--- src/rtl/decoder_nto2n_scan_pkg.sv ---
// Shared constants and helpers for the line decoder family.
package decoder_nto2n_scan_pkg;

   localparam logic MODE_DIRECT = 1'b0;
   localparam logic MODE_SCAN   = 1'b1;

   // Returns a 64-bit vector with bit idx set; callers truncate to 2^n bits.
   function automatic logic [63:0] onehot(input logic [5:0] idx, input int unsigned n);
      logic [63:0] v;
      logic [31:0] lim;
      v   = '0;
      lim = 32'(1) << n;
      if (32'(idx) < lim)
         v[idx] = 1'b1;
      return v;
   endfunction

endpackage

--- src/rtl/decoder_nto2n_scan_prescaler.sv ---
// Modulo-DIV counter with synchronous clear, count enable and terminal-count flag.
module scan_prescaler #(
   parameter int unsigned DIV = 4
) (
   input  logic clk,
   input  logic rst,
   input  logic clr,
   input  logic en,
   output logic tc
);

   localparam int unsigned PW = (DIV > 1) ? $clog2(DIV) : 1;

   logic [PW-1:0] cnt;

   assign tc = en && (cnt == PW'(DIV - 1));

   always_ff @(posedge clk) begin
      if (rst || clr)
         cnt <= '0;
      else if (en) begin
         if (tc)
            cnt <= '0;
         else
            cnt <= cnt + PW'(1);
      end
   end

endmodule

--- src/rtl/decoder_nto2n_scan.sv ---
// Registered N-to-2^N decoder with direct select and prescaled auto-scan.
module decoder_nto2n_scan
   import decoder_nto2n_scan_pkg::*;
#(
   parameter int unsigned N          = 3,
   parameter int unsigned DIV        = 4,
   parameter bit          ACTIVE_LOW = 1'b0
) (
   input  logic              clk,
   input  logic              rst,
   input  logic              en,
   input  logic              mode,
   input  logic [N-1:0]      sel,
   output logic [(1<<N)-1:0] out,
   output logic [N-1:0]      idx,
   output logic              active,
   output logic              step
);

   localparam int unsigned W = 1 << N;

   logic         scan;
   logic         tc;
   logic [N-1:0] ptr;
   logic [N-1:0] line;
   logic [W-1:0] dec;

   scan_prescaler #(.DIV(DIV)) u_prescaler (
      .clk (clk),
      .rst (rst),
      .clr (!scan),
      .en  (scan),
      .tc  (tc)
   );

   // line is the pointer value after this edge; out, idx and step all derive from it.
   always_comb begin
      scan = en && (mode == MODE_SCAN);
      line = sel;
      if (scan)
         line = tc ? ptr + N'(1) : ptr;
      dec = W'(onehot(6'(line), N));
   end

   always_ff @(posedge clk) begin
      if (rst) begin
         ptr    <= '0;
         out    <= {W{ACTIVE_LOW}};
         active <= 1'b0;
         step   <= 1'b0;
      end else if (!en) begin
         out    <= {W{ACTIVE_LOW}};
         active <= 1'b0;
         step   <= 1'b0;
      end else begin
         ptr    <= line;
         out    <= dec ^ {W{ACTIVE_LOW}};
         active <= 1'b1;
         step   <= tc;
      end
   end

   // The pointer register doubles as the idx output.
   assign idx = ptr;

endmodule

--- config.mk ---
export PLATFORM = asap7
export DESIGN_NAME = decoder_nto2n_scan
export DESIGN_NICKNAME = d
export VERILOG_FILES = /design/src/rtl/decoder_nto2n_scan_pkg.sv /design/src/rtl/decoder_nto2n_scan_prescaler.sv /design/src/rtl/decoder_nto2n_scan.sv
export SDC_FILE = /design/constraint.sdc
export NUM_CORES = 1
export LEC_CHECK = 0
export ABC_CLOCK_PERIOD_IN_PS = 290
export BUFFER_PORTS_ARGS = -buffer_cell BUFx2_ASAP7_75t_R
export CAP_MARGIN = 20
export CELL_PAD_IN_SITES_DETAIL_PLACEMENT = 0
export CELL_PAD_IN_SITES_GLOBAL_PLACEMENT = 2
export CORE_ASPECT_RATIO = 1.75
export CORE_MARGIN = 1.5
export CORE_UTILIZATION = 30
export CORNER = TC
export DETAILED_ROUTE_END_ITERATION = 16
export GPL_TIMING_DRIVEN = 0
export PLACE_DENSITY_LB_ADDON = 0.1
export SYNTH_ARGS = -nofsm -noshare
export SYNTH_HDL_FRONTEND = slang
export SYNTH_HIERARCHICAL = 1
export SYNTH_MINIMUM_KEEP_SIZE = 0
export SYNTH_SLANG_ARGS = --single-unit
--- constraint.sdc ---
# times in ps, capacitances in fF
create_clock -name clk -period 290 [get_ports clk]
set_input_delay 58 -clock clk [delete_from_list [all_inputs] [get_ports clk]]
set_output_delay 58 -clock clk [all_outputs]
set_load 1 [all_outputs]
==> key figures, run 1 <==
Status
  – Status: finished clean

Clock tree
  – CTS buffer count: 3
  – Post-CTS Hold Fix Bufs: 0
  – Clock Latency Late Sink: approximately 44 ps
  – Max Root-Sink Buffers: 2
  – Reg clk slew, reported paths: 29 ps
  – Resize count post-CTS: 0
  – Post-CTS Setup Inserts: 0
  – H-tree depth: 1
  – Root Driver: BUFx2
  – CTS tree: done
  – CTS Sinks: 15

Synth
  – Fraction of the mapped netlist area in compound gates: 20.9%
  – Mapped Cells: 84
  – Warnings, synthesis: 33
  – Area share of fa/ha/maj cells after synthesis: 0%
  – Synth cell count leaders: INVx1 (19), DFFHQNx1 (15), AND3x2 (7)
  – Main combinational cell family by area after synthesis: simple AND/OR/NAND/NOR gates
  – Flops & latches, synth: 15
  – Syn Area/Cell: 0.131 um2
  – Synth Flop Type: DFFHQNx1
  – XOR/XNOR Fraction of Synth Area: around 3%
  – Syn_nets: 91
  – Fraction of registers with async set/reset: 0%
  – Simple logic cell fraction of the synthesized area: 24.2%
  – Top cells by area, synth: DFFHQNx1 (40%), INVx1 (7.5%), AND3x2 (6.5%), AO31x2 (6.3%), OA31x2 (5.9%)
  – Register area share after synthesis: roughly two fifths
  – Synthesized area: approximately 11 um2
  – Post-synthesis cell type count: 23
  – Most common cell in the netlist: INVx1
  – Area leader, netlist: DFFHQNx1
  – Top-area cell type share of the netlist area: between 30% and 40%

Worst setup path
  – Worst r2r src: u_prescaler/cnt[0]$_SDFFE_PP0P_
  – Crit. Startpoint: mode
  – CP required: around 320 ps
  – Kind of start point of the critical path: input pin
  – Crit path kind: in -> reg
  – Worst setup endpoint: out[5]$_SDFF_PP0_
  – Worst R2R Setup Slack: around 42 ps
  – Worst r2r dst: out[5]$_SDFF_PP0_
  – Crit path arrival time: 302 ps
  – CP Capture Type: register
  – Crit-path max FO: 8
  – Worst Reg-to-Reg Cells: 6

Timing
  – RSZ-0062 raised after global routing: false
  – Slew Limit Fails: 0
  – Worst Clk Skew: approximately 4.2 ps
  – Fmax: 3700 MHz
  – Worst slew pin tran: ~56 ps
  – # setup viols final: 0
  – Setup slack after layout: slightly below 20 ps
  – Crit share post-route: 93.2%
  – Final min period: 270 ps
  – Setup_tns: 0 ps
  – Final Hold Fails: 0
  – Slew HR: roughly 83%

Min path
  – Worst Hold Depth: 2
  – Worst min path class: in -> reg

Final layout
  – FILL cells: ~180
  – Area Growth Syn to Fin: 32.6%
  – Layout Nets: about 110
  – Non-filler cells, final: 164
  – Layout cell share with drive strength beyond 1: between 50 and 60%
  – Antenna cells: 0
  – Finished Cell Area: approximately 15 um2

Floorplan
  – Die area: around 84 um2
  – Die Wd: between 7 and 8 um
  – Core outline area: between 30 and 40 um2
  – Ports: 20
  – Initial core utilization: 31.1%
  – Die Y: between 10 and 15 um
  – FP Rows: 29

Route
  – DRT Pass-1 Iters: 3
  – Routed via count: 661
  – Number of remaining DRC errors: 0
  – M4 Wirelength: about 15 um
  – Post-DRT Antenna Nets: 0
  – Post-Route WL: 181 um
  – Wire length on M2: roughly 60 um
  – M3 wire len: 97 um
  – Iteration-0 DRC Markers: 12
  – Wire per inst: 1.10 um
  – Via density: 4.03

GRT
  – Total track usage: between 2 and 3%
  – Vias in the first global route: 676
  – Largest net degree at the start of global routing: 10
  – Gr ovfl total: 0
  – First-pass GRT wire length: 305 um

Place
  – PortBufs: 18
  – Placement Cell Area: approximately 14 um2
  – Place WS: -33.5 ps
  – Detail Placement HPWL: approximately 160 um
  – RePlAce Congestion: roughly 0.52
  – Placed cell count: 160

Power
  – Power Total: ~0.13 mW
  – Leak: between 10 and 15 nW
  – Max VDD drop: around 3500 uV
  – Power Density: between 8000 and 9000 nW/um2

Flow run
  – MaxCap Viol Count: 0
layout make-up:
| class | count | area (um2) | area share (%) |
|---|---|---|---|
| Sequential cell | 15 | 4.37 | 29.9 |
| Timing Repair Buffer | 18 | 1.31 | 8.96 |
| Buffer | 2 | 0.379 | 2.59 |
| Inverter | 23 | 1.15 | 7.87 |
| Clock buffer | 4 | 0.423 | 2.89 |
| Tap cell | 58 | 1.69 | 11.6 |
| Multi-Input combinational cell | 44 | 5.31 | 36.3 |
state kept, by name, summed over array words and instances (netlist names):
signal / count
u_prescaler/cnt: 2
out: 8
idx: 3
active: 1
step: 1
critical path, stage by stage:
cell and delay [ps]:
BUFx2 21, NAND2x2 23, INVx3 21, INVx2 8, OR3x1 35, INVx2 24
XNOR2x1 27, NAND2x1 13, AOI211x1 32, AND3x2 36
placed cells by master, fill, tap and decap left out:
master    instances
BUFx2            21
INVx1            16
DFFHQNx1         15
AND3x2            7
INVx2             5
NAND2x1           5
AND3x1            5
OA21x2            5
OA31x2            3
AO21x1            3
AO31x2            3
OR3x1             2
AND2x4            2
NOR2x1            2
BUFx4f            1
INVx4             1
BUFx12f           1
NAND2x2           1
INVx3             1
AND4x1            1
AND2x2            1
XNOR2x1           1
AOI211x1          1
OR4x1             1
BUFx10            1
XNOR2x2           1
through the flow:
step / util (%) / hold WS [ps]
2_1_floorplan: - / 74.9
3_3_place_gp: 40.0 / 77.6
3_5_place_dp: 40.0 / 78.0
4_1_cts: 41.2 / 25.0
5_1_grt: 41.2 / 24.6
6_report: 41.2 / 25.9
cells by family (layout without fill, tap and decap cells):
logic type      count (synthesis)  count (layout)
simple gates                   27              27
xor+xnor                        2               2
flops                          15              15
compound gates                 15              15
buf+inv                        25              47
worst min path at each step:
stage | start | end | slack [ps]
2_1_floorplan | rst | u_prescaler/cnt[1]$_SDFFE_PP0P_ | 75
3_3_place_gp | en | step$_SDFF_PP0_ | 78
3_5_place_dp | en | step$_SDFF_PP0_ | 78
4_1_cts | en | step$_SDFF_PP0_ | 25
5_1_grt | en | step$_SDFF_PP0_ | 25
6_report | en | step$_SDFF_PP0_ | 26
report_power, final:
group          leakage [nW]  internal, mW  switching (mW)  total, mW
Combinational          8.23        0.0106          0.0105     0.0211
Clock                 0.512        0.0250          0.0197     0.0447
Sequential             3.32        0.0629         0.00124     0.0642
Total                  12.1        0.0986          0.0314      0.130
per-layer routing:
layer  share of wire, %  global-route usage [%]  vias to the layer above
M1                    -                       -                      308
M2                   33                    4.80                      324
M3                   54                    6.11                       22
M4                  8.3                    1.27                        7
M5                  3.9                    2.08                        0
M6                    0                       0                        0
M7                    0                       0                        -
Note: power is estimated with default switching activity, not from simulation.
==> run 2, diff against run 1 <==
- SYNTH_HIERARCHICAL: 1 -> not set
- SYNTH_MINIMUM_KEEP_SIZE: 0 -> not set
==> key figures, run 2 <==
Floorplan
  – Die Wd: about 7.5 um
  – FP Rows: 28
  – Initial core utilization: around 31%
  – Die Y: 10.9 um
  – Ports: 20
  – Core outline area: 33.9 um2
  – Die area: a little over 80 um2

Worst setup path
  – Crit path arrival time: 168 ps
  – Crit-path max FO: 5
  – Crit path kind: reg -> out
  – Worst r2r src: idx[0]$_SDFFE_PP0P_
  – Kind of start point of the critical path: register
  – CP Capture Type: output pin
  – CP required: 232 ps
  – Crit. Startpoint: idx[2]$_SDFFE_PP0P_

Route
  – Routed via count: 723
  – Wire per inst: between 1 and 1.5 um
  – Iteration-0 DRC Markers: 5
  – Uppermost layer routed: M5
  – M4 Wirelength: approximately 19 um
  – Via density: roughly 4.5
  – Number of remaining DRC errors: 0
  – DRT Pass-1 Iters: 2
  – M3 wire len: around 100 um
  – Post-Route WL: 190 um
  – Post-DRT Antenna Nets: 0
  – Wire length on M2: 60 um

Status
  – Status: finished clean

Clock tree
  – Post-CTS Setup Inserts: 0
  – Clock Latency Late Sink: 43 ps
  – Reg clk slew, reported paths: between 20 and 30 ps
  – Root Driver: BUFx2
  – CTS buffer count: 3
  – CTS tree: done
  – CTS Sinks: 15
  – H-tree depth: 1
  – Resize count post-CTS: 0
  – Post-CTS Hold Fix Bufs: 0
  – Max Root-Sink Buffers: 2

Power
  – Max VDD drop: 2620 uV
  – Power share of the clock group: a little under 30%
  – Leak: 11.7 nW
  – Power Density: 8330 nW/um2
  – Power Total: about 0.12 mW
  – Combinational share of power: 15.2%
  – Int Pwr: between 0.08 and 0.09 mW
  – Seq pwr share: between 50% and 60%
  – Switching Fraction: approximately 25%
  – P_sw: just under 0.03 mW

Synth
  – Syn_nets: 89
  – Syn Area/Cell: between 0.1 and 0.15 um2
  – Area leader, netlist: DFFHQNx1
  – Synth cell count leaders: INVx1 (19), DFFHQNx1 (15), AND2x2 (14)
  – Flops & latches, synth: 15
  – Mapped Cells: a little over 80
  – Fraction of registers with async set/reset: 0%
  – Synth Flop Type: DFFHQNx1
  – Post-synthesis cell type count: 22
  – Top cells by area, synth: DFFHQNx1 (41%), AND2x2 (12%), INVx1 (7.8%), AND3x1 (5.8%), AO221x1 (4.1%)
  – Synthesized area: roughly 11 um2
  – Top-area cell type share of the netlist area: about 41%
  – Warnings, synthesis: 1
  – Most common cell in the netlist: INVx1
  – Register area share after synthesis: roughly two fifths

Timing
  – RSZ-0062 raised after global routing: false
  – Final min period: ~230 ps
  – Crit share post-route: 78.1%
  – Fmax: around 4400 MHz
  – Setup slack after layout: 63.6 ps
  – Setup_tns: 0 ps
  – Slew HR: between 80% and 90%
  – # setup viols final: 0
  – Final hold slack: ~24 ps
  – Worst slew pin tran: about 56 ps
  – Slew Limit Fails: 0
  – Final Hold Fails: 0
  – Worst Clk Skew: between 3 and 4 ps

Place
  – Place WS: between 70 and 80 ps
  – Placement Cell Area: 13.6 um2
  – Detail Placement HPWL: between 150 and 200 um
  – PortBufs: 18
  – RePlAce Congestion: ~0.50

GRT
  – Largest net degree at the start of global routing: 11
  – Total track usage: between 3 and 4%
  – Gr ovfl total: 0
  – Vias in the first global route: 719
  – First-pass GRT wire length: roughly 320 um

Final layout
  – Reg with most FFs: out
  – Most common cell after layout, fill and taps aside: BUFx2
  – Area Growth Syn to Fin: 30.5%
  – Finished Cell Area: about 14 um2
  – Antenna cells: 0
  – Layout cell share with drive strength beyond 1: between 40% and 50%
  – FILL cells: 195
  – Layout Nets: approximately 110
  – Commonest cells after routing, fill and taps aside: BUFx2 (22), INVx1 (19), DFFHQNx1 (15)
  – Max reg flops: 8

Min path
  – Hold Startpoint: rst
  – Worst min path class: in -> reg

Flow run
  – MaxCap Viol Count: 0
==> run 2: per-layer routing <==
layer  up-vias  global-route usage (%)
M1         307                       -
M2         373                    4.79
M3          33                    6.66
M4          10                    1.79
M5           0                    1.58
M6           0                       0
M7           -                       0
==> run 2: path summary, 6_finish.rpt <==
| path | end | slack, ps | cells past startpoint |
|---|---|---|---|
| max | idx[2] | 64 | 2 |
| min | idx[0]$_SDFFE_PP0P_ | 24 | 2 |
| max reg2reg | out[4]$_SDFF_PP0_ | 75 | 4 |
| min reg2reg | idx[0]$_SDFFE_PP0P_ | 78 | 1 |
==> run 2: power groups by stage <==
stage / Combinational [mW] / Sequential, mW / Clock [mW]
3_5_place_dp: 0.0177 / 0.0671 / 0
2_1_floorplan: 0.0128 / 0.0670 / 0
4_1_cts: 0.0178 / 0.0645 / 0.0337
3_3_place_gp: 0.0177 / 0.0671 / 0
5_1_grt: 0.0186 / 0.0646 / 0.0358
6_report: 0.0176 / 0.0645 / 0.0333
==> run 2: cells by family after synthesis <==
logic type | after synthesis | synth area share [%]
AO/OA/AOI/OAI | 9 | 11.5
flip-flops | 15 | 41.2
XOR/XNOR | 3 | 4.53
buffers and inverters | 21 | 10.6
AND/OR/NAND/NOR | 34 | 32.1
==> run 2: through the flow <==
| step | util (%) | std cells |
|---|---|---|
| floorplan | - | 82 |
| global placement | 40.0 | 156 |
| detailed placement | 40.0 | 156 |
| CTS | 40.9 | 160 |
| global route | 40.9 | 160 |
| finish | 40.9 | 160 |
==> run 2: area by class of cell <==
| type | count | area [um2] | share of cell area (%) |
|---|---|---|---|
| sequential | 15 | 4.37 | 31.6 |
| timing repair buffer | 18 | 1.31 | 9.47 |
| multi-input combinational | 46 | 5.12 | 36.9 |
| inverter | 19 | 0.831 | 6.00 |
| buffer | 2 | 0.292 | 2.11 |
| tap | 56 | 1.63 | 11.8 |
| clock buffer | 4 | 0.292 | 2.11 |
==> run 2: critical path, cell delays in order (launching register included) <==
cell and delay (ps):
DFFHQNx1 72, INVx1 28, BUFx2 25
==> run 3, diff against run 2 <==
- ABC_CLOCK_PERIOD_IN_PS: 290 -> 220
- CORE_UTILIZATION: 30 -> 33
- clock period: 290 -> 220 ps (I/O delays scaled with it)
==> key figures, run 3 (synthesis gave the netlist of run 2 again) <==
Timing
  – Worst Clk Skew: ~3.2 ps
  – Worst slew pin tran: roughly 54 ps
  – Slew HR: about 83%
  – Fmax: 4670 MHz
  – RSZ-0062 raised after global routing: false
  – Crit share post-route: roughly 97%
  – Final Hold Fails: 0
  – Setup_tns: 0 ps
  – Setup slack after layout: about 5.7 ps
  – Final hold slack: approximately 9.1 ps
  – Final min period: 214 ps
  – # setup viols final: 0
  – Slew Limit Fails: 0

Route
  – Via density: around 4.5
  – Number of remaining DRC errors: 0
  – Routed via count: 725
  – Post-DRT Antenna Nets: 0
  – Post-Route WL: just under 200 um
  – Iteration-0 DRC Markers: 20
  – DRT Pass-1 Iters: 2
  – Wire per inst: between 1 and 1.5 um

Clock tree
  – Post-CTS Setup Inserts: 0
  – CTS tree: done
  – CTS Sinks: 15
  – Clock Latency Late Sink: about 43 ps
  – Resize count post-CTS: 0
  – CTS buffer count: 3
  – Reg clk slew, reported paths: 28 ps
  – Post-CTS Hold Fix Bufs: 0
  – H-tree depth: 1
  – Max Root-Sink Buffers: 2
  – Root Driver: BUFx2

Worst setup path
  – Buf+Inv Stages, Crit Path: 2
  – Slowest CP cell: DFFHQNx1
  – CP max stage delay: roughly 72 ps
  – Crit-path max FO: 5
  – CP required: ~180 ps
  – Crit path arrival time: roughly 170 ps
  – Crit path kind: reg -> out
  – Kind of start point of the critical path: register
  – Cell family with the largest share of critical-path delay: flip-flops
  – CP Capture Type: output pin
  – Crit-path cells: INVx1, BUFx2

Power
  – P_sw: 0.0393 mW
  – Switching Fraction: between 20% and 30%
  – Max VDD drop: roughly 2900 uV
  – Power share of the clock group: approximately 29%
  – Power Density: approximately 11000 nW/um2
  – Leak: around 12 nW
  – Int Pwr: 0.114 mW
  – Combinational share of power: approximately 16%
  – Seq pwr share: approximately 55%

Place
  – Detail Placement HPWL: approximately 160 um
  – PortBufs: 18
  – Place WS: roughly 6.8 ps
  – RePlAce Congestion: a little over 0.5

Status
  – Status: finished clean

Final layout
  – Most common cell after layout, fill and taps aside: BUFx2
  – Layout Nets: 114
  – FILL cells: approximately 170
  – Antenna cells: 0
  – Reg area: 4.37 um2
  – Commonest cells after routing, fill and taps aside: BUFx2 (22), INVx1 (19), DFFHQNx1 (15)
  – Max reg flops: 8
  – Layout cell share with drive strength beyond 1: ~46%
  – Reg with most FFs: out
  – Area of the multi-input gates: approximately 5 um2
  – Area Growth Syn to Fin: 31.6%

Floorplan
  – Die Wd: between 7 and 8 um
  – Ports: 20
  – Die Y: roughly 11 um
  – Initial core utilization: 34.1%
  – Core outline area: 31.1 um2
  – FP Rows: 27
  – Die area: between 70 and 80 um2

Flow run
  – MaxCap Viol Count: 0

GRT
  – Total track usage: around 3.2%
  – Gr ovfl total: 0
  – Largest net degree at the start of global routing: 11
  – First-pass GRT wire length: 306 um
  – Vias in the first global route: 686

Min path
  – Worst min path class: in -> reg
## run 3: layout make-up
class / instances / area share, %
multi-input cells: 46 / 36.6
plain buffers: 2 / 2.09
flip-flops and latches: 15 / 31.3
well taps: 54 / 11.3
repair buffers: 20 / 10.6
clock buffers: 4 / 2.09
inverters: 19 / 5.95
## run 3: power by group through the flow
stage / clock [mW] / sequential, mW / combinational (mW)
2_1_floorplan: 0 / 0.0883 / 0.0169
3_3_place_gp: 0 / 0.0884 / 0.0233
3_5_place_dp: 0 / 0.0885 / 0.0233
4_1_cts: 0.0451 / 0.0850 / 0.0235
5_1_grt: 0.0472 / 0.0849 / 0.0258
6_report: 0.0444 / 0.0848 / 0.0245
## run 3: metrics by stage
| stage | cell area (um2) | util (%) | power, mW | std cells |
|---|---|---|---|---|
| final | 14.0 | 44.9 | 0.154 | 160 |
| after global routing | 14.0 | 44.9 | 0.158 | 160 |
| after CTS | 13.8 | 44.4 | 0.154 | 158 |
| after detailed placement | 13.5 | 43.4 | 0.112 | 154 |
| after global placement | 13.5 | 43.4 | 0.112 | 154 |
| after floorplan | 10.6 | - | 0.105 | 82 |
## run 3: per-layer routing
layer	vias to the layer above	track usage (%)	wire length (um)
M1	311	-	-
M2	370	5.24	66
M3	34	7.25	105
M4	10	1.86	15
M5	0	1.23	6
M6	0	0	0
M7	-	0	0
## run 3: path summary, 6_finish.rpt
path	start	end	slack (ps)	depth (start not counted)
setup reg to reg	u_prescaler.cnt[1]$_SDFFE_PP0P_	out[2]$_SDFF_PP0_	7	4
setup / recovery	idx[2]$_SDFFE_PP0P_	idx[2]	6	2
hold / removal	rst	idx[0]$_SDFFE_PP0P_	9	2
hold reg to reg	u_prescaler.cnt[0]$_SDFFE_PP0P_	u_prescaler.cnt[0]$_SDFFE_PP0P_	77	2
